File: src/rtl/loader_pkg.sv
// Shared types and constants for the serial program loader.
// Optional checksum stage is enabled by defining LOADER_CHECKSUM_EN.
package loader_pkg;

    typedef enum logic [2:0] {
        ST_SYNC,
        ST_LEN0,
        ST_LEN1,
        ST_DATA,
        ST_SUM,
        ST_DONE
    } ld_state_e;

    typedef enum logic [1:0] {
        RX_IDLE,
        RX_START,
        RX_DATA,
        RX_STOP
    } rx_state_e;

    localparam logic [7:0] SYNC_BYTE = 8'hA5;

    // Largest word count that fits in a RAM of 2**addr_w words.
    function automatic logic [16:0] max_len_words(input int addr_w);
        logic [16:0] one;
        one = 17'd1;
        return one << addr_w;
    endfunction

endpackage

File: src/rtl/uart_rx_byte.sv
// 8N1 serial byte receiver: synchroniser, mid-bit sampling down-counter, shift register.
// byte_valid / frame_err pulse in the cycle the stop bit is sampled.
module uart_rx_byte
    import loader_pkg::*;
#(
    parameter int CLK_DIV = 139
) (
    input  logic       clk,
    input  logic       resetn,
    input  logic       ser_rx,
    output logic       byte_valid,
    output logic [7:0] byte_data,
    output logic       frame_err
);

    localparam int CNT_W = $clog2(CLK_DIV);
    localparam logic [CNT_W-1:0] FULL_LD = CNT_W'(CLK_DIV - 1);
    localparam logic [CNT_W-1:0] HALF_LD = CNT_W'(CLK_DIV / 2 - 1);

    rx_state_e        rx_state_q, rx_state_d;
    logic [2:0]       sync_q, sync_d;
    logic [CNT_W-1:0] cnt_q, cnt_d;
    logic [2:0]       bit_q, bit_d;
    logic [7:0]       shift_q, shift_d;

    logic rx_s;
    logic fall;
    logic tc;

    // sync_q[1] is the synchronised line, sync_q[2] its previous value for edge detect
    assign rx_s      = sync_q[1];
    assign fall      = sync_q[2] & ~sync_q[1];
    assign tc        = (cnt_q == '0);
    assign byte_data = shift_q;

    always_comb begin
        sync_d     = {sync_q[1:0], ser_rx};
        rx_state_d = rx_state_q;
        cnt_d      = cnt_q;
        bit_d      = bit_q;
        shift_d    = shift_q;
        byte_valid = 1'b0;
        frame_err  = 1'b0;
        case (rx_state_q)
            RX_IDLE: begin
                if (fall) begin
                    rx_state_d = RX_START;
                    cnt_d      = HALF_LD;
                end
            end
            RX_START: begin
                if (!tc) begin
                    cnt_d = cnt_q - 1'b1;
                end else if (rx_s) begin
                    rx_state_d = RX_IDLE;
                end else begin
                    rx_state_d = RX_DATA;
                    cnt_d      = FULL_LD;
                    bit_d      = 3'd0;
                end
            end
            RX_DATA: begin
                if (!tc) begin
                    cnt_d = cnt_q - 1'b1;
                end else begin
                    shift_d = {rx_s, shift_q[7:1]};
                    cnt_d   = FULL_LD;
                    bit_d   = bit_q + 3'd1;
                    if (bit_q == 3'd7) begin
                        rx_state_d = RX_STOP;
                    end
                end
            end
            RX_STOP: begin
                if (!tc) begin
                    cnt_d = cnt_q - 1'b1;
                end else begin
                    rx_state_d = RX_IDLE;
                    byte_valid = rx_s;
                    frame_err  = ~rx_s;
                end
            end
            default: rx_state_d = RX_IDLE;
        endcase
    end

    always_ff @(posedge clk or negedge resetn) begin
        if (!resetn) begin
            rx_state_q <= RX_IDLE;
            sync_q     <= 3'b111;
            cnt_q      <= '0;
            bit_q      <= 3'd0;
            shift_q    <= 8'd0;
        end else begin
            rx_state_q <= rx_state_d;
            sync_q     <= sync_d;
            cnt_q      <= cnt_d;
            bit_q      <= bit_d;
            shift_q    <= shift_d;
        end
    end

endmodule

File: src/rtl/serial_program_loader.sv
// Boot loader: receives a framed image over serial and writes 32-bit LE words to instruction RAM.
// Define LOADER_CHECKSUM_EN to require a trailing 8-bit checksum byte before releasing the CPU.
//
// state | meaning
// SYNC  | hunting for the 0xA5 sync byte
// LEN0  | expecting word count low byte
// LEN1  | expecting word count high byte, range check
// DATA  | assembling and writing image words
// SUM   | expecting checksum byte (checksum builds only)
// DONE  | image loaded, cpu_run held, input ignored until reset
module serial_program_loader
    import loader_pkg::*;
#(
    parameter int CLK_DIV = 139,
    parameter int ADDR_W  = 11
) (
    input  logic              clk,
    input  logic              resetn,
    input  logic              ser_rx,
    output logic [ADDR_W-1:0] ram_addr,
    output logic [31:0]       ram_wdata,
    output logic              ram_we,
    output logic              cpu_run,
    output logic              load_err,
    output logic              busy
);

    logic       rx_valid;
    logic       rx_err;
    logic [7:0] rx_data;

    uart_rx_byte #(.CLK_DIV(CLK_DIV)) u_rx (
        .clk       (clk),
        .resetn    (resetn),
        .ser_rx    (ser_rx),
        .byte_valid(rx_valid),
        .byte_data (rx_data),
        .frame_err (rx_err)
    );

    ld_state_e         state_q, state_d;
    logic [7:0]        len_lo_q, len_lo_d;
    logic [15:0]       len_q, len_d;
    logic [ADDR_W:0]   idx_q, idx_d;
    logic [1:0]        bcnt_q, bcnt_d;
    logic [23:0]       word_q, word_d;
    logic [7:0]        sum_q, sum_d;
    logic [ADDR_W-1:0] ram_addr_q, ram_addr_d;
    logic [31:0]       ram_wdata_q, ram_wdata_d;
    logic              ram_we_q, ram_we_d;
    logic              cpu_run_q, cpu_run_d;
    logic              load_err_q, load_err_d;
    logic              busy_q, busy_d;

    logic [15:0] len_rx;
    logic [16:0] idx_inc;
    logic        image_end;

    assign len_rx  = {rx_data, len_lo_q};
    assign idx_inc = 17'(idx_q) + 17'd1;

    always_comb begin
        state_d     = state_q;
        len_lo_d    = len_lo_q;
        len_d       = len_q;
        idx_d       = idx_q;
        bcnt_d      = bcnt_q;
        word_d      = word_q;
        sum_d       = sum_q;
        ram_addr_d  = ram_addr_q;
        ram_wdata_d = ram_wdata_q;
        ram_we_d    = 1'b0;
        cpu_run_d   = cpu_run_q;
        load_err_d  = load_err_q;
        busy_d      = busy_q;
        image_end   = 1'b0;

        if (rx_err) begin
            if (state_q != ST_DONE) begin
                load_err_d = 1'b1;
            end
            if (state_q != ST_SYNC && state_q != ST_DONE) begin
                state_d = ST_SYNC;
                busy_d  = 1'b0;
            end
        end else if (rx_valid) begin
            case (state_q)
                ST_SYNC: begin
                    if (rx_data == SYNC_BYTE) begin
                        load_err_d = 1'b0;
                        idx_d      = '0;
                        sum_d      = 8'd0;
                        bcnt_d     = 2'd0;
                        busy_d     = 1'b1;
                        state_d    = ST_LEN0;
                    end
                end
                ST_LEN0: begin
                    len_lo_d = rx_data;
                    sum_d    = sum_q + rx_data;
                    state_d  = ST_LEN1;
                end
                ST_LEN1: begin
                    sum_d = sum_q + rx_data;
                    len_d = len_rx;
                    if ({1'b0, len_rx} > max_len_words(ADDR_W)) begin
                        load_err_d = 1'b1;
                        busy_d     = 1'b0;
                        state_d    = ST_SYNC;
                    end else if (len_rx == 16'd0) begin
                        image_end = 1'b1;
                    end else begin
                        state_d = ST_DATA;
                    end
                end
                ST_DATA: begin
                    sum_d  = sum_q + rx_data;
                    bcnt_d = bcnt_q + 2'd1;
                    case (bcnt_q)
                        2'd0: word_d[7:0]   = rx_data;
                        2'd1: word_d[15:8]  = rx_data;
                        2'd2: word_d[23:16] = rx_data;
                        default: begin
                            ram_we_d    = 1'b1;
                            ram_addr_d  = idx_q[ADDR_W-1:0];
                            ram_wdata_d = {rx_data, word_q};
                            idx_d       = idx_inc[ADDR_W:0];
                            image_end   = (idx_inc == {1'b0, len_q});
                        end
                    endcase
                end
`ifdef LOADER_CHECKSUM_EN
                ST_SUM: begin
                    busy_d = 1'b0;
                    if (rx_data == sum_q) begin
                        cpu_run_d = 1'b1;
                        state_d   = ST_DONE;
                    end else begin
                        load_err_d = 1'b1;
                        state_d    = ST_SYNC;
                    end
                end
`endif
                default: ;
            endcase
        end

        if (image_end) begin
`ifdef LOADER_CHECKSUM_EN
            state_d   = ST_SUM;
`else
            state_d   = ST_DONE;
            cpu_run_d = 1'b1;
            busy_d    = 1'b0;
`endif
        end
    end

    always_ff @(posedge clk or negedge resetn) begin
        if (!resetn) begin
            state_q     <= ST_SYNC;
            len_lo_q    <= 8'd0;
            len_q       <= 16'd0;
            idx_q       <= '0;
            bcnt_q      <= 2'd0;
            word_q      <= 24'd0;
            sum_q       <= 8'd0;
            ram_addr_q  <= '0;
            ram_wdata_q <= 32'd0;
            ram_we_q    <= 1'b0;
            cpu_run_q   <= 1'b0;
            load_err_q  <= 1'b0;
            busy_q      <= 1'b0;
        end else begin
            state_q     <= state_d;
            len_lo_q    <= len_lo_d;
            len_q       <= len_d;
            idx_q       <= idx_d;
            bcnt_q      <= bcnt_d;
            word_q      <= word_d;
            sum_q       <= sum_d;
            ram_addr_q  <= ram_addr_d;
            ram_wdata_q <= ram_wdata_d;
            ram_we_q    <= ram_we_d;
            cpu_run_q   <= cpu_run_d;
            load_err_q  <= load_err_d;
            busy_q      <= busy_d;
        end
    end

    assign ram_addr  = ram_addr_q;
    assign ram_wdata = ram_wdata_q;
    assign ram_we    = ram_we_q;
    assign cpu_run   = cpu_run_q;
    assign load_err  = load_err_q;
    assign busy      = busy_q;

endmodule

File: config.mk
export PLATFORM = ihp-sg13g2
export DESIGN_NAME = serial_program_loader
export DESIGN_NICKNAME = d
export VERILOG_FILES = /design/src/rtl/loader_pkg.sv /design/src/rtl/uart_rx_byte.sv /design/src/rtl/serial_program_loader.sv
export SDC_FILE = /design/constraint.sdc
export NUM_CORES = 1
export LEC_CHECK = 0
export BUFFER_PORTS_ARGS = -buffer_cell sg13g2_buf_4
export CAP_MARGIN = 30
export CELL_PAD_IN_SITES_DETAIL_PLACEMENT = 0
export CELL_PAD_IN_SITES_GLOBAL_PLACEMENT = 1
export CORE_MARGIN = 22
export CORE_UTILIZATION = 43
export DETAILED_ROUTE_END_ITERATION = 7
export PLACE_DENSITY_LB_ADDON = 0.1
export SKIP_LAST_GASP = 1
export SYNTH_ARGS = -nofsm -noshare
export SYNTH_HDL_FRONTEND = slang
export SYNTH_HIERARCHICAL = 1
export SYNTH_SLANG_ARGS = --single-unit
File: constraint.sdc
create_clock -name clk -period 1.9 [get_ports clk]
set_input_delay 0.475 -clock clk [delete_from_list [all_inputs] [get_ports clk]]
set_output_delay 0.475 -clock clk [all_outputs]
set_load 0.1 [all_outputs]
==> results of run 1 <==
[cells in the final DEF (no fill, tap or decap), drive strengths merged, types with 9 or more instances in the layout]
| cell type | count |
|---|---|
| buf | 170 |
| nor4 | 17 |
| nor3 | 17 |
| nand3 | 13 |
| nor2b | 13 |
| dfrbpq | 136 |
| nand2 | 22 |
| nand4 | 9 |
| nand2b | 10 |
| inv | 31 |
| and2 | 11 |
| nor2 | 28 |
| mux2 | 101 |
| o21ai | 43 |
| a21oi | 25 |
[flip-flops by register name (all words and copies together), names as in the netlist]
| name | count |
|---|---|
| idx_q | 12 |
| busy | 1 |
| len_lo_q | 8 |
| u_rx/byte_data | 8 |
| len_q | 16 |
| state_q | 3 |
| load_err | 1 |
| bcnt_q | 2 |
| u_rx/bit_q | 3 |
| cpu_run | 1 |
| ram_addr | 11 |
| ram_wdata | 32 |
| ram_we | 1 |
| u_rx/sync_q | 3 |
| word_q | 24 |
| u_rx/cnt_q | 8 |
| u_rx/rx_state_q | 2 |
[metrics by stage]
stage | utilization, % | instance area [sq um] | power [W] | hold slack [ps]
CTS | 51.1 | 14200 | 0.00807 | 198
global route | 51.1 | 14200 | 0.00828 | 198
floorplan | - | 12000 | 0.00438 | 184
global placement | 45.5 | 12600 | 0.00451 | 185
finish | 51.1 | 14200 | 0.00802 | 195
detailed placement | 45.5 | 12600 | 0.00452 | 187
[area by class of cell]
class                   instances  area, sq um
clock buffers                  49         1500
clock inverters                 8         43.5
fillers                      1509        13600
inverters                      23          129
multi-input cells             363         4540
flip-flops and latches        136         6660
repair buffers                121         1320
[worst max-delay path, delay by kind of cell, from the launching register on]
family / cells / cell delay, ps
AND/OR/NAND/NOR: 5 / 800
AO/OA/AOI/OAI: 3 / 260
buffers and inverters: 3 / 370
flip-flops: 1 / 210
[cells by family after synthesis]
family	count (synthesis)	synth area share, %
AO/OA/AOI/OAI	86	7.11
XOR/XNOR	11	1.33
buffers and inverters	68	6.81
flip-flops	136	55.4
multiplexers	101	15.3
AND/OR/NAND/NOR	165	14.0
[power groups by stage]
stage / Clock, W / Sequential (W) / Combinational, W
final: 0.00354 / 0.00409 / 0.000393
after global routing: 0.00374 / 0.00410 / 0.000442
after CTS: 0.00359 / 0.00409 / 0.000395
after detailed placement: 0 / 0.00412 / 0.000393
after global placement: 0 / 0.00412 / 0.000391
after floorplan: 0 / 0.00414 / 0.000244
[path summary, 6_finish.rpt]
kind,from,to,slack (ps)
worst max-delay path,u_rx/cnt_q[5],idx_q[2],150
worst min-delay path,u_rx/sync_q[0],u_rx/sync_q[1],190
worst max register to register,u_rx/cnt_q[5],idx_q[2],150
worst min register to register,u_rx/sync_q[0],u_rx/sync_q[1],190
max in group asynchronous,resetn,len_q[0],1050
min in group asynchronous,resetn,len_q[13],470
[routing by layer]
layer   vias up  share of wire (%)  track usage (%)
Metal1     2371                  -                -
Metal2     2039                 55             15.9
Metal3       40                 43             9.90
Metal4        0                1.3                0
Metal5        -                  0                0
==> results_dict.tcl, run 1 <==
set metrics [dict create \
    ys_seq_elements 136 \
    insertion_delay_ps 370 \
    h-tree-depth 5 \
    cts_buffer_depth 3 \
    path_max_fanout 8 \
    switching_share_pct 16.9 \
    nets 697 \
    critPathSlowestCell "dfrbpq_1" \
    fmax_ghz 0.572 \
    rows 44 \
    dp_hpwl_mm 14.7 \
    tightest_slew_ps 428 \
    worstHoldPathCells 0 \
    cts_setup_buffers 0 \
    drt_iter0_drc 162 \
    hold_path_class "flop to flop" \
    start_util_pct 43.3 \
    cts_tree "built" \
    gp_congestion 0.510 \
    cts.sinks 136 \
    ctsResizeCount 0 \
    syn_area_per_cell_sq_um 21.2 \
    synthCells 567 \
    gr-total-overflow 0 \
    ant_nets 0 \
    ys_top_cells_by_area "dfrbpq_1, mux2_1, o21ai_1" \
    drv_fanout 1 \
    relSlewSlack_pct 82.9 \
    period_minus_slack_ps 1750 \
    cpPeakStageDelay_ps 210 \
    tap_cells 0 \
    yosysWarnings 4 \
    synthToLayoutAreaGrowth_pct 18.1 \
    cp-end-kind "flop" \
    clkPwrFrac_pct 44.1 \
    fp.coreArea_sq_mm 0.0278 \
    synth_cell_types 41 \
    finalClockSkew_ps 7.82 \
    antenna_cells 0 \
    hold_viol_final 0 \
    layout-drive-gt1-share_pct 21.1 \
    track_usage_pct 6.27 \
    yosysTopAreaCell "dfrbpq_1" \
    syn_area_sq_mm 0.0120 \
    wl_per_cell_um 29.3 \
    status "finished with violations" \
    synth_most_common_cell "dfrbpq_1" \
    fin_tns_setup_ps 0 \
    combPwrFrac_pct 4.9 \
    fp.dieH_um 211 \
    die_area_sq_mm 0.0446 \
    wl_metal3_mm 8.86 \
    setup_viol_count_final 0 \
    ys_top_cells_by_count "dfrbpq_1, mux2_1, o21ai_1" \
    drc_errors 0 \
    grt_pass1_vias 4682 \
    die_w_um 211 \
    layout.cells.non_filler 700 \
    wl_mm 20.5 \
    synth_fp_nets 570 \
    dp_cells 643 \
    wl_metal2_mm 11.3 \
    cp.required_ps 2140 \
    first_pass_iters 4 \
    yosysSeqAreaShare_pct 55.4 \
    dr_wl_metal4_um 270 \
    cp.arrival_ps 1990 \
    cts-buffers-inserted 49 \
    r2r_cells 11 \
    finalCritPeriodShare_pct 92.1 \
    crit_top_cell "o21ai_1" \
    place_ws_ps 93.4 \
    slew_violations 0 \
    path_cells "nor4_2, nand2_2, nor4_1, nand2b_1, buf_2, nor4_2, o21ai_1, buf_4, buf_2, o21ai_1, o21ai_1" \
    final.setup.worst_slack_ps 151 \
    synth_top_area_share_pct 55.4 \
    vias 4450 \
    maxCapViolCount 0 \
    ir_drop_v 0.00472 \
    p_seq_share_pct 51.0 \
    worst_setup_path_start_kind "flop" \
    place.port_buffers 49 \
    critPathKind "flop to flop" \
    rsz0062_at_grt "no" \
    ys.flop_type "dfrbpq_1" \
    switchingPower_w 0.00135 \
    grt_pass1_wl_mm 32.1 \
    cts-root-buf "buf_8" \
    p_per_area_mw_per_mm2 565 \
    io_pins 50 \
    cts.clk_slew.worst_paths_ps 30 \
    grt_max_degree 17 \
    internal_power_w 0.00667 \
    antenna_found_initial 0 \
    avgViaCountPerCell 6.36 \
    violations "fanout limit" \
    ctsHoldBuffers 0 \
    leakagePower_nw 956 \
]
(Power assumes the default switching activity.)
==> run 2, diff against run 1 <==
--- a/config.mk
+++ b/config.mk
@@ -5,13 +5,13 @@
 export SDC_FILE = /design/constraint.sdc
 export NUM_CORES = 1
 export LEC_CHECK = 0
-export BUFFER_PORTS_ARGS = -buffer_cell sg13g2_buf_4
 export CAP_MARGIN = 30
 export CELL_PAD_IN_SITES_DETAIL_PLACEMENT = 0
 export CELL_PAD_IN_SITES_GLOBAL_PLACEMENT = 1
 export CORE_MARGIN = 22
 export CORE_UTILIZATION = 43
 export DETAILED_ROUTE_END_ITERATION = 7
+export DONT_BUFFER_PORTS = 1
 export PLACE_DENSITY_LB_ADDON = 0.1
 export SKIP_LAST_GASP = 1
 export SYNTH_ARGS = -nofsm -noshare
==> run 2 against run 1 <==
  * The flow still finishes with violations (fanout limit)
  * Combinational power fell by 21%
  * Utilization fell by 3.3 points
  * Die area did not move
  * Critical path depth fell by 2
  * Via count fell by 5.1%
  * Cell area fell by 6.5%
  * Register-to-register slack improved by 30 ps
  * Non-clock buffer count fell by 73
  * Sequential power barely moved
  * Clock skew fell by 1.1 ps
  * Clock-buffer cell count did not move
  * Largest cell class unchanged
==> results_dict.tcl, run 2 (synthesized netlist as in run 1, its figures left out) <==
set metrics [dict create \
    status "finished with violations" \
    violations "fanout limit" \
    gr-usage-metal4_pct 0 \
    cts.clk_slew.worst_paths_ps 30 \
    antenna_found_initial 0 \
    drv_fanout 1 \
    tap_cells 0 \
    ctsHoldBuffers 0 \
    h-tree-depth 5 \
    rsz0062_at_grt "yes" \
    relSlewSlack_pct 81.7 \
    drt_iter0_drc 183 \
    total_power_w 0.00796 \
    avgViaCountPerCell 6.73 \
    cts_tree "built" \
    path_cells "nor4_2, nand2_2, nor4_2, nand2b_1, buf_2, or2_1, nor3_1, buf_4, mux2_1" \
    path_max_fanout 8 \
    wl_per_cell_um 31.9 \
    grt_pass1_vias 4554 \
    final_common_cell "dfrbpq_1" \
    die_w_um 211 \
    place.port_buffers 0 \
    grt_max_degree 137 \
    slew_violations 0 \
    ir_drop_v 0.00444 \
    grt_busiest_layer "Metal2" \
    crit_top_cell "nor4_2" \
    nets 624 \
    cts-root-buf "buf_8" \
    layout_common_cells "dfrbpq_1, mux2_1, o21ai_1" \
    dp_hpwl_mm 13.5 \
    fp.coreArea_sq_mm 0.0278 \
    worst-path-buf-inv 2 \
    drc_errors 0 \
    cp.arrival_ps 1970 \
    layout-drive-gt1-share_pct 15.0 \
    timing.hold.ws_ps 163 \
    fin_tns_setup_ps 0 \
    cpPeakStageDelay_ps 220 \
    cts_buffer_depth 3 \
    setup_viol_count_final 0 \
    hold_viol_final 0 \
    cts-buffers-inserted 49 \
    utilization_pct 47.8 \
    maxCapViolCount 0 \
    cp.required_ps 2140 \
    use_metal2_pct 15.6 \
    p_per_area_mw_per_mm2 600 \
    synthToLayoutAreaGrowth_pct 10.5 \
    leakagePower_nw 998 \
    die_area_sq_mm 0.0446 \
    path_delay_family "simple AND/OR/NAND/NOR gates" \
    finalClockSkew_ps 6.72 \
    track_usage_pct 6.22 \
    hold_path_class "input pin to flop" \
    grt_pass1_wl_mm 31.7 \
    vias 4221 \
    io_pins 50 \
    finalCritPeriodShare_pct 90.7 \
    tightest_slew_ps 458 \
    critPathKind "flop to flop" \
    wl_mm 20.0 \
    grtUsagemetal3_pct 9.88 \
    insertion_delay_ps 370 \
    gr-total-overflow 0 \
    worst_setup_path_start_kind "flop" \
    first_pass_iters 4 \
    cts.sinks 136 \
    ant_nets 0 \
    fmax_ghz 0.581 \
    period_minus_slack_ps 1720 \
    rows 44 \
    cp-end-kind "flop" \
    largest_register_ffs 32 \
    critPathSlowestCell "dfrbpq_1" \
    gp_congestion 0.504 \
    fp.dieH_um 211 \
    start_util_pct 43.3 \
    antenna_cells 0 \
]
## run 2: cell count changes in the layout (fill, tap and decap cells not counted), sizes merged
cell	previous run	this run
buf	170	97
## run 2: power by group
group / switching, W / total [W] / internal (W)
Combinational: 0.000185 / 0.000309 / 0.000123
Clock: 0.00103 / 0.00354 / 0.00250
Sequential: 0.0000944 / 0.00412 / 0.00402
## run 2: cell type report
class                   count  area, sq um
fillers                  1537        14500
flip-flops and latches    136         6660
multi-input cells         363         4550
clock buffers              49         1500
repair buffers             48          388
inverters                  23          129
clock inverters             8         43.5
## run 2: final timing paths
kind,start,to,slack (ps),depth (start not counted)
max,u_rx/cnt_q[4],word_q[9],180,9
min,ser_rx,u_rx/sync_q[0],160,1
max reg2reg,u_rx/cnt_q[4],word_q[9],180,9
min reg2reg,u_rx/sync_q[0],u_rx/sync_q[1],190,0
max in group asynchronous,resetn,idx_q[0],1510,0
min in group asynchronous,resetn,ram_wdata[24],220,0
## run 2: repair_timing
action | CTS | global route
gates resized for setup | 0 | 6
endpoints found under the hold margin | 0 | 0
setup buffers | 0 | 0
endpoints found under the setup margin | 0 | 44
## run 2: per-layer routing
metal / wire [um] / up-vias
Metal1: - / 2223
Metal2: 11000 / 1949
Metal3: 8790 / 49
Metal4: 209 / 0
Metal5: 0 / -
## run 2: worst reg2reg max path: cells and delay by family (launching register included)
kind                   cells  stage delay, ps
muxes                      1             170
DFF                        1             220
and+or+nand+nor            6             880
buffers and inverters      2             340
## run 2: metrics by stage
step | setup WS, ps | area, sq um | std cells
after floorplan | 13.1 | 12000 | 567
after global placement | 127 | 11700 | 570
after detailed placement | 85.6 | 11700 | 570
after CTS | 71.5 | 13300 | 627
after global routing | -19.5 | 13300 | 627
final | 177 | 13300 | 627
==> run 3, diff against run 2 <==
--- a/config.mk
+++ b/config.mk
@@ -10,6 +10,7 @@
 export CELL_PAD_IN_SITES_GLOBAL_PLACEMENT = 1
 export CORE_MARGIN = 22
 export CORE_UTILIZATION = 43
+export CTS_BUF_LIST = sg13g2_buf_2 sg13g2_buf_4 sg13g2_buf_8
 export DETAILED_ROUTE_END_ITERATION = 7
 export DONT_BUFFER_PORTS = 1
 export PLACE_DENSITY_LB_ADDON = 0.1
==> run 3 against run 2 <==
  * The flow still finishes with violations (fanout limit)
  * Via count down 0.24%
  * Wire length up 0.39%
  * Sequential power about the same
  * Clock skew up 0.74 ps
  * Register-to-register slack worse by 20 ps
  * Global-route usage about the same
  * Flip-flop and latch count unchanged
  * Fmax down 1.3%
  * Largest power group unchanged
  * Critical path type unchanged
  * Critical endpoint unchanged
==> results_dict.tcl, run 3 (synthesized netlist as in run 1, its figures left out) <==
set metrics [dict create \
    gr-total-overflow 0 \
    cts-buffers-inserted 49 \
    setup_viol_count_final 0 \
    wl_mm 20.1 \
    fp.coreArea_sq_mm 0.0278 \
    wl_per_cell_um 32.0 \
    hold_end "u_rx/sync_q[1]" \
    fp.dieH_um 211 \
    place.port_buffers 0 \
    r2r_cells 9 \
    die_w_um 211 \
    synthToLayoutAreaGrowth_pct 7.50 \
    rrSetupSlack_ps 150 \
    cp.arrival_ps 1930 \
    finalCritPeriodShare_pct 91.9 \
    cts_buffer_depth 3 \
    place_ws_ps 85.6 \
    status "finished with violations" \
    vias 4211 \
    worst_setup_path_start_kind "flop" \
    cts.sinks 136 \
    cts.clk_slew.worst_paths_ps 30 \
    path_max_fanout 8 \
    grt_pass1_wl_mm 31.6 \
    tightest_slew_ps 462 \
    final_common_cell "dfrbpq_1" \
    rsz0062_at_grt "no" \
    slew_violations 0 \
    rows 44 \
    layout_common_cells "dfrbpq_1, mux2_1, buf_8" \
    drc_errors 0 \
    hold_viol_final 0 \
    first_pass_iters 4 \
    cts_tree "built" \
    ctsHoldBuffers 0 \
    layout.cells.non_filler 627 \
    track_usage_pct 6.18 \
    maxCapViolCount 0 \
    reg2reg_to "word_q[9]" \
    cts-root-buf "buf_8" \
    critPathKind "flop to flop" \
    tap_cells 0 \
    cp-end-kind "flop" \
    p_per_area_mw_per_mm2 561 \
    insertion_delay_ps 300 \
    die_area_sq_mm 0.0446 \
    h-tree-depth 5 \
    leakagePower_nw 1010 \
    fillers 1571 \
    final.setup.worst_slack_ps 154 \
    grt_pass1_vias 4575 \
    layout-drive-gt1-share_pct 14.8 \
    fmax_ghz 0.573 \
    ir_drop_v 0.00622 \
    grt_max_degree 137 \
    drt_iter0_drc 173 \
    hold_path_class "flop to flop" \
    rr_startpoint "u_rx/cnt_q[4]" \
    antenna_cells 0 \
    nets 624 \
    utilization_pct 46.5 \
    finalClockSkew_ps 7.46 \
    fin_tns_setup_ps 0 \
    avgViaCountPerCell 6.72 \
    gp_congestion 0.504 \
    cp.required_ps 2080 \
    ant_nets 0 \
    io_pins 50 \
    period_minus_slack_ps 1750 \
    antenna_found_initial 0 \
    start_util_pct 43.3 \
    relSlewSlack_pct 81.6 \
    dp_cells 570 \
    largest_register_ffs 32 \
    dp_hpwl_mm 13.5 \
    min_from "u_rx/sync_q[0]" \
    violations "fanout limit" \
    drv_fanout 1 \
    worstHoldPathCells 0 \
]
==> run 3: cell types whose count changed in the layout (fill, tap and decap cells not counted) <==
cell / delta
buf_16: -16
buf_4: -1
buf_8: +16
buf_1: +1
==> run 3: worst max-delay path by stage <==
stage	to	from	slack [ps]
global placement	word_q[10]	u_rx/cnt_q[4]	130
global route	ram_wdata[23]	u_rx/cnt_q[4]	10
CTS	ram_wdata[28]	u_rx/cnt_q[4]	80
finish	word_q[9]	u_rx/cnt_q[4]	150
detailed placement	word_q[13]	u_rx/cnt_q[4]	90
floorplan	len_q[10]	u_rx/cnt_q[0]	10
==> run 3: report_power, final <==
| group | switching, W | internal (W) |
|---|---|---|
| combinational | 0.000186 | 0.000123 |
| clock | 0.000928 | 0.00189 |
| sequential | 0.0000949 | 0.00402 |
==> run 3: cell type report <==
| type | instances | area (sq um) | area share [%] |
|---|---|---|---|
| clock buffers | 49 | 1160 | 8.94 |
| clock inverters | 8 | 43.5 | 0.337 |
| inverters | 23 | 129 | 0.997 |
| multi-input cells | 363 | 4550 | 35.2 |
| flip-flops and latches | 136 | 6660 | 51.6 |
| repair buffers | 48 | 381 | 2.95 |
==> run 3: critical path: stages, from the launching register on <==
cell,delay (ps)
dfrbpq_1,220
nor4_2,220
nand2_2,110
nor4_2,120
nand2b_1,130
buf_2,150
or2_1,130
nor3_1,160
buf_2,210
mux2_1,190
==> run 3: per-layer routing <==
layer   global-route usage [%]  wire (um)  up-vias  part of all wire (%)
Metal1                       -          -     2227                     -
Metal5                       0          0        -                     0
Metal3                    9.96       8870       29                    44
Metal2                    15.4      11100     1955                    55
Metal4                       0        102        0                  0.51
==> run 3: what timing repair did <==
action,4_1_cts,5_1_grt
gates resized for setup,0,4
setup buffers,0,0
setup endpoints to repair,0,43
==> run 3: metrics by stage <==
stage	total power [W]	hold WS (ps)	instance area [sq um]
floorplan	0.00438	184	12000
global placement	0.00444	185	11700
detailed placement	0.00445	184	11700
CTS	0.00729	190	12900
global route	0.00748	192	12900
finish	0.00725	190	12900
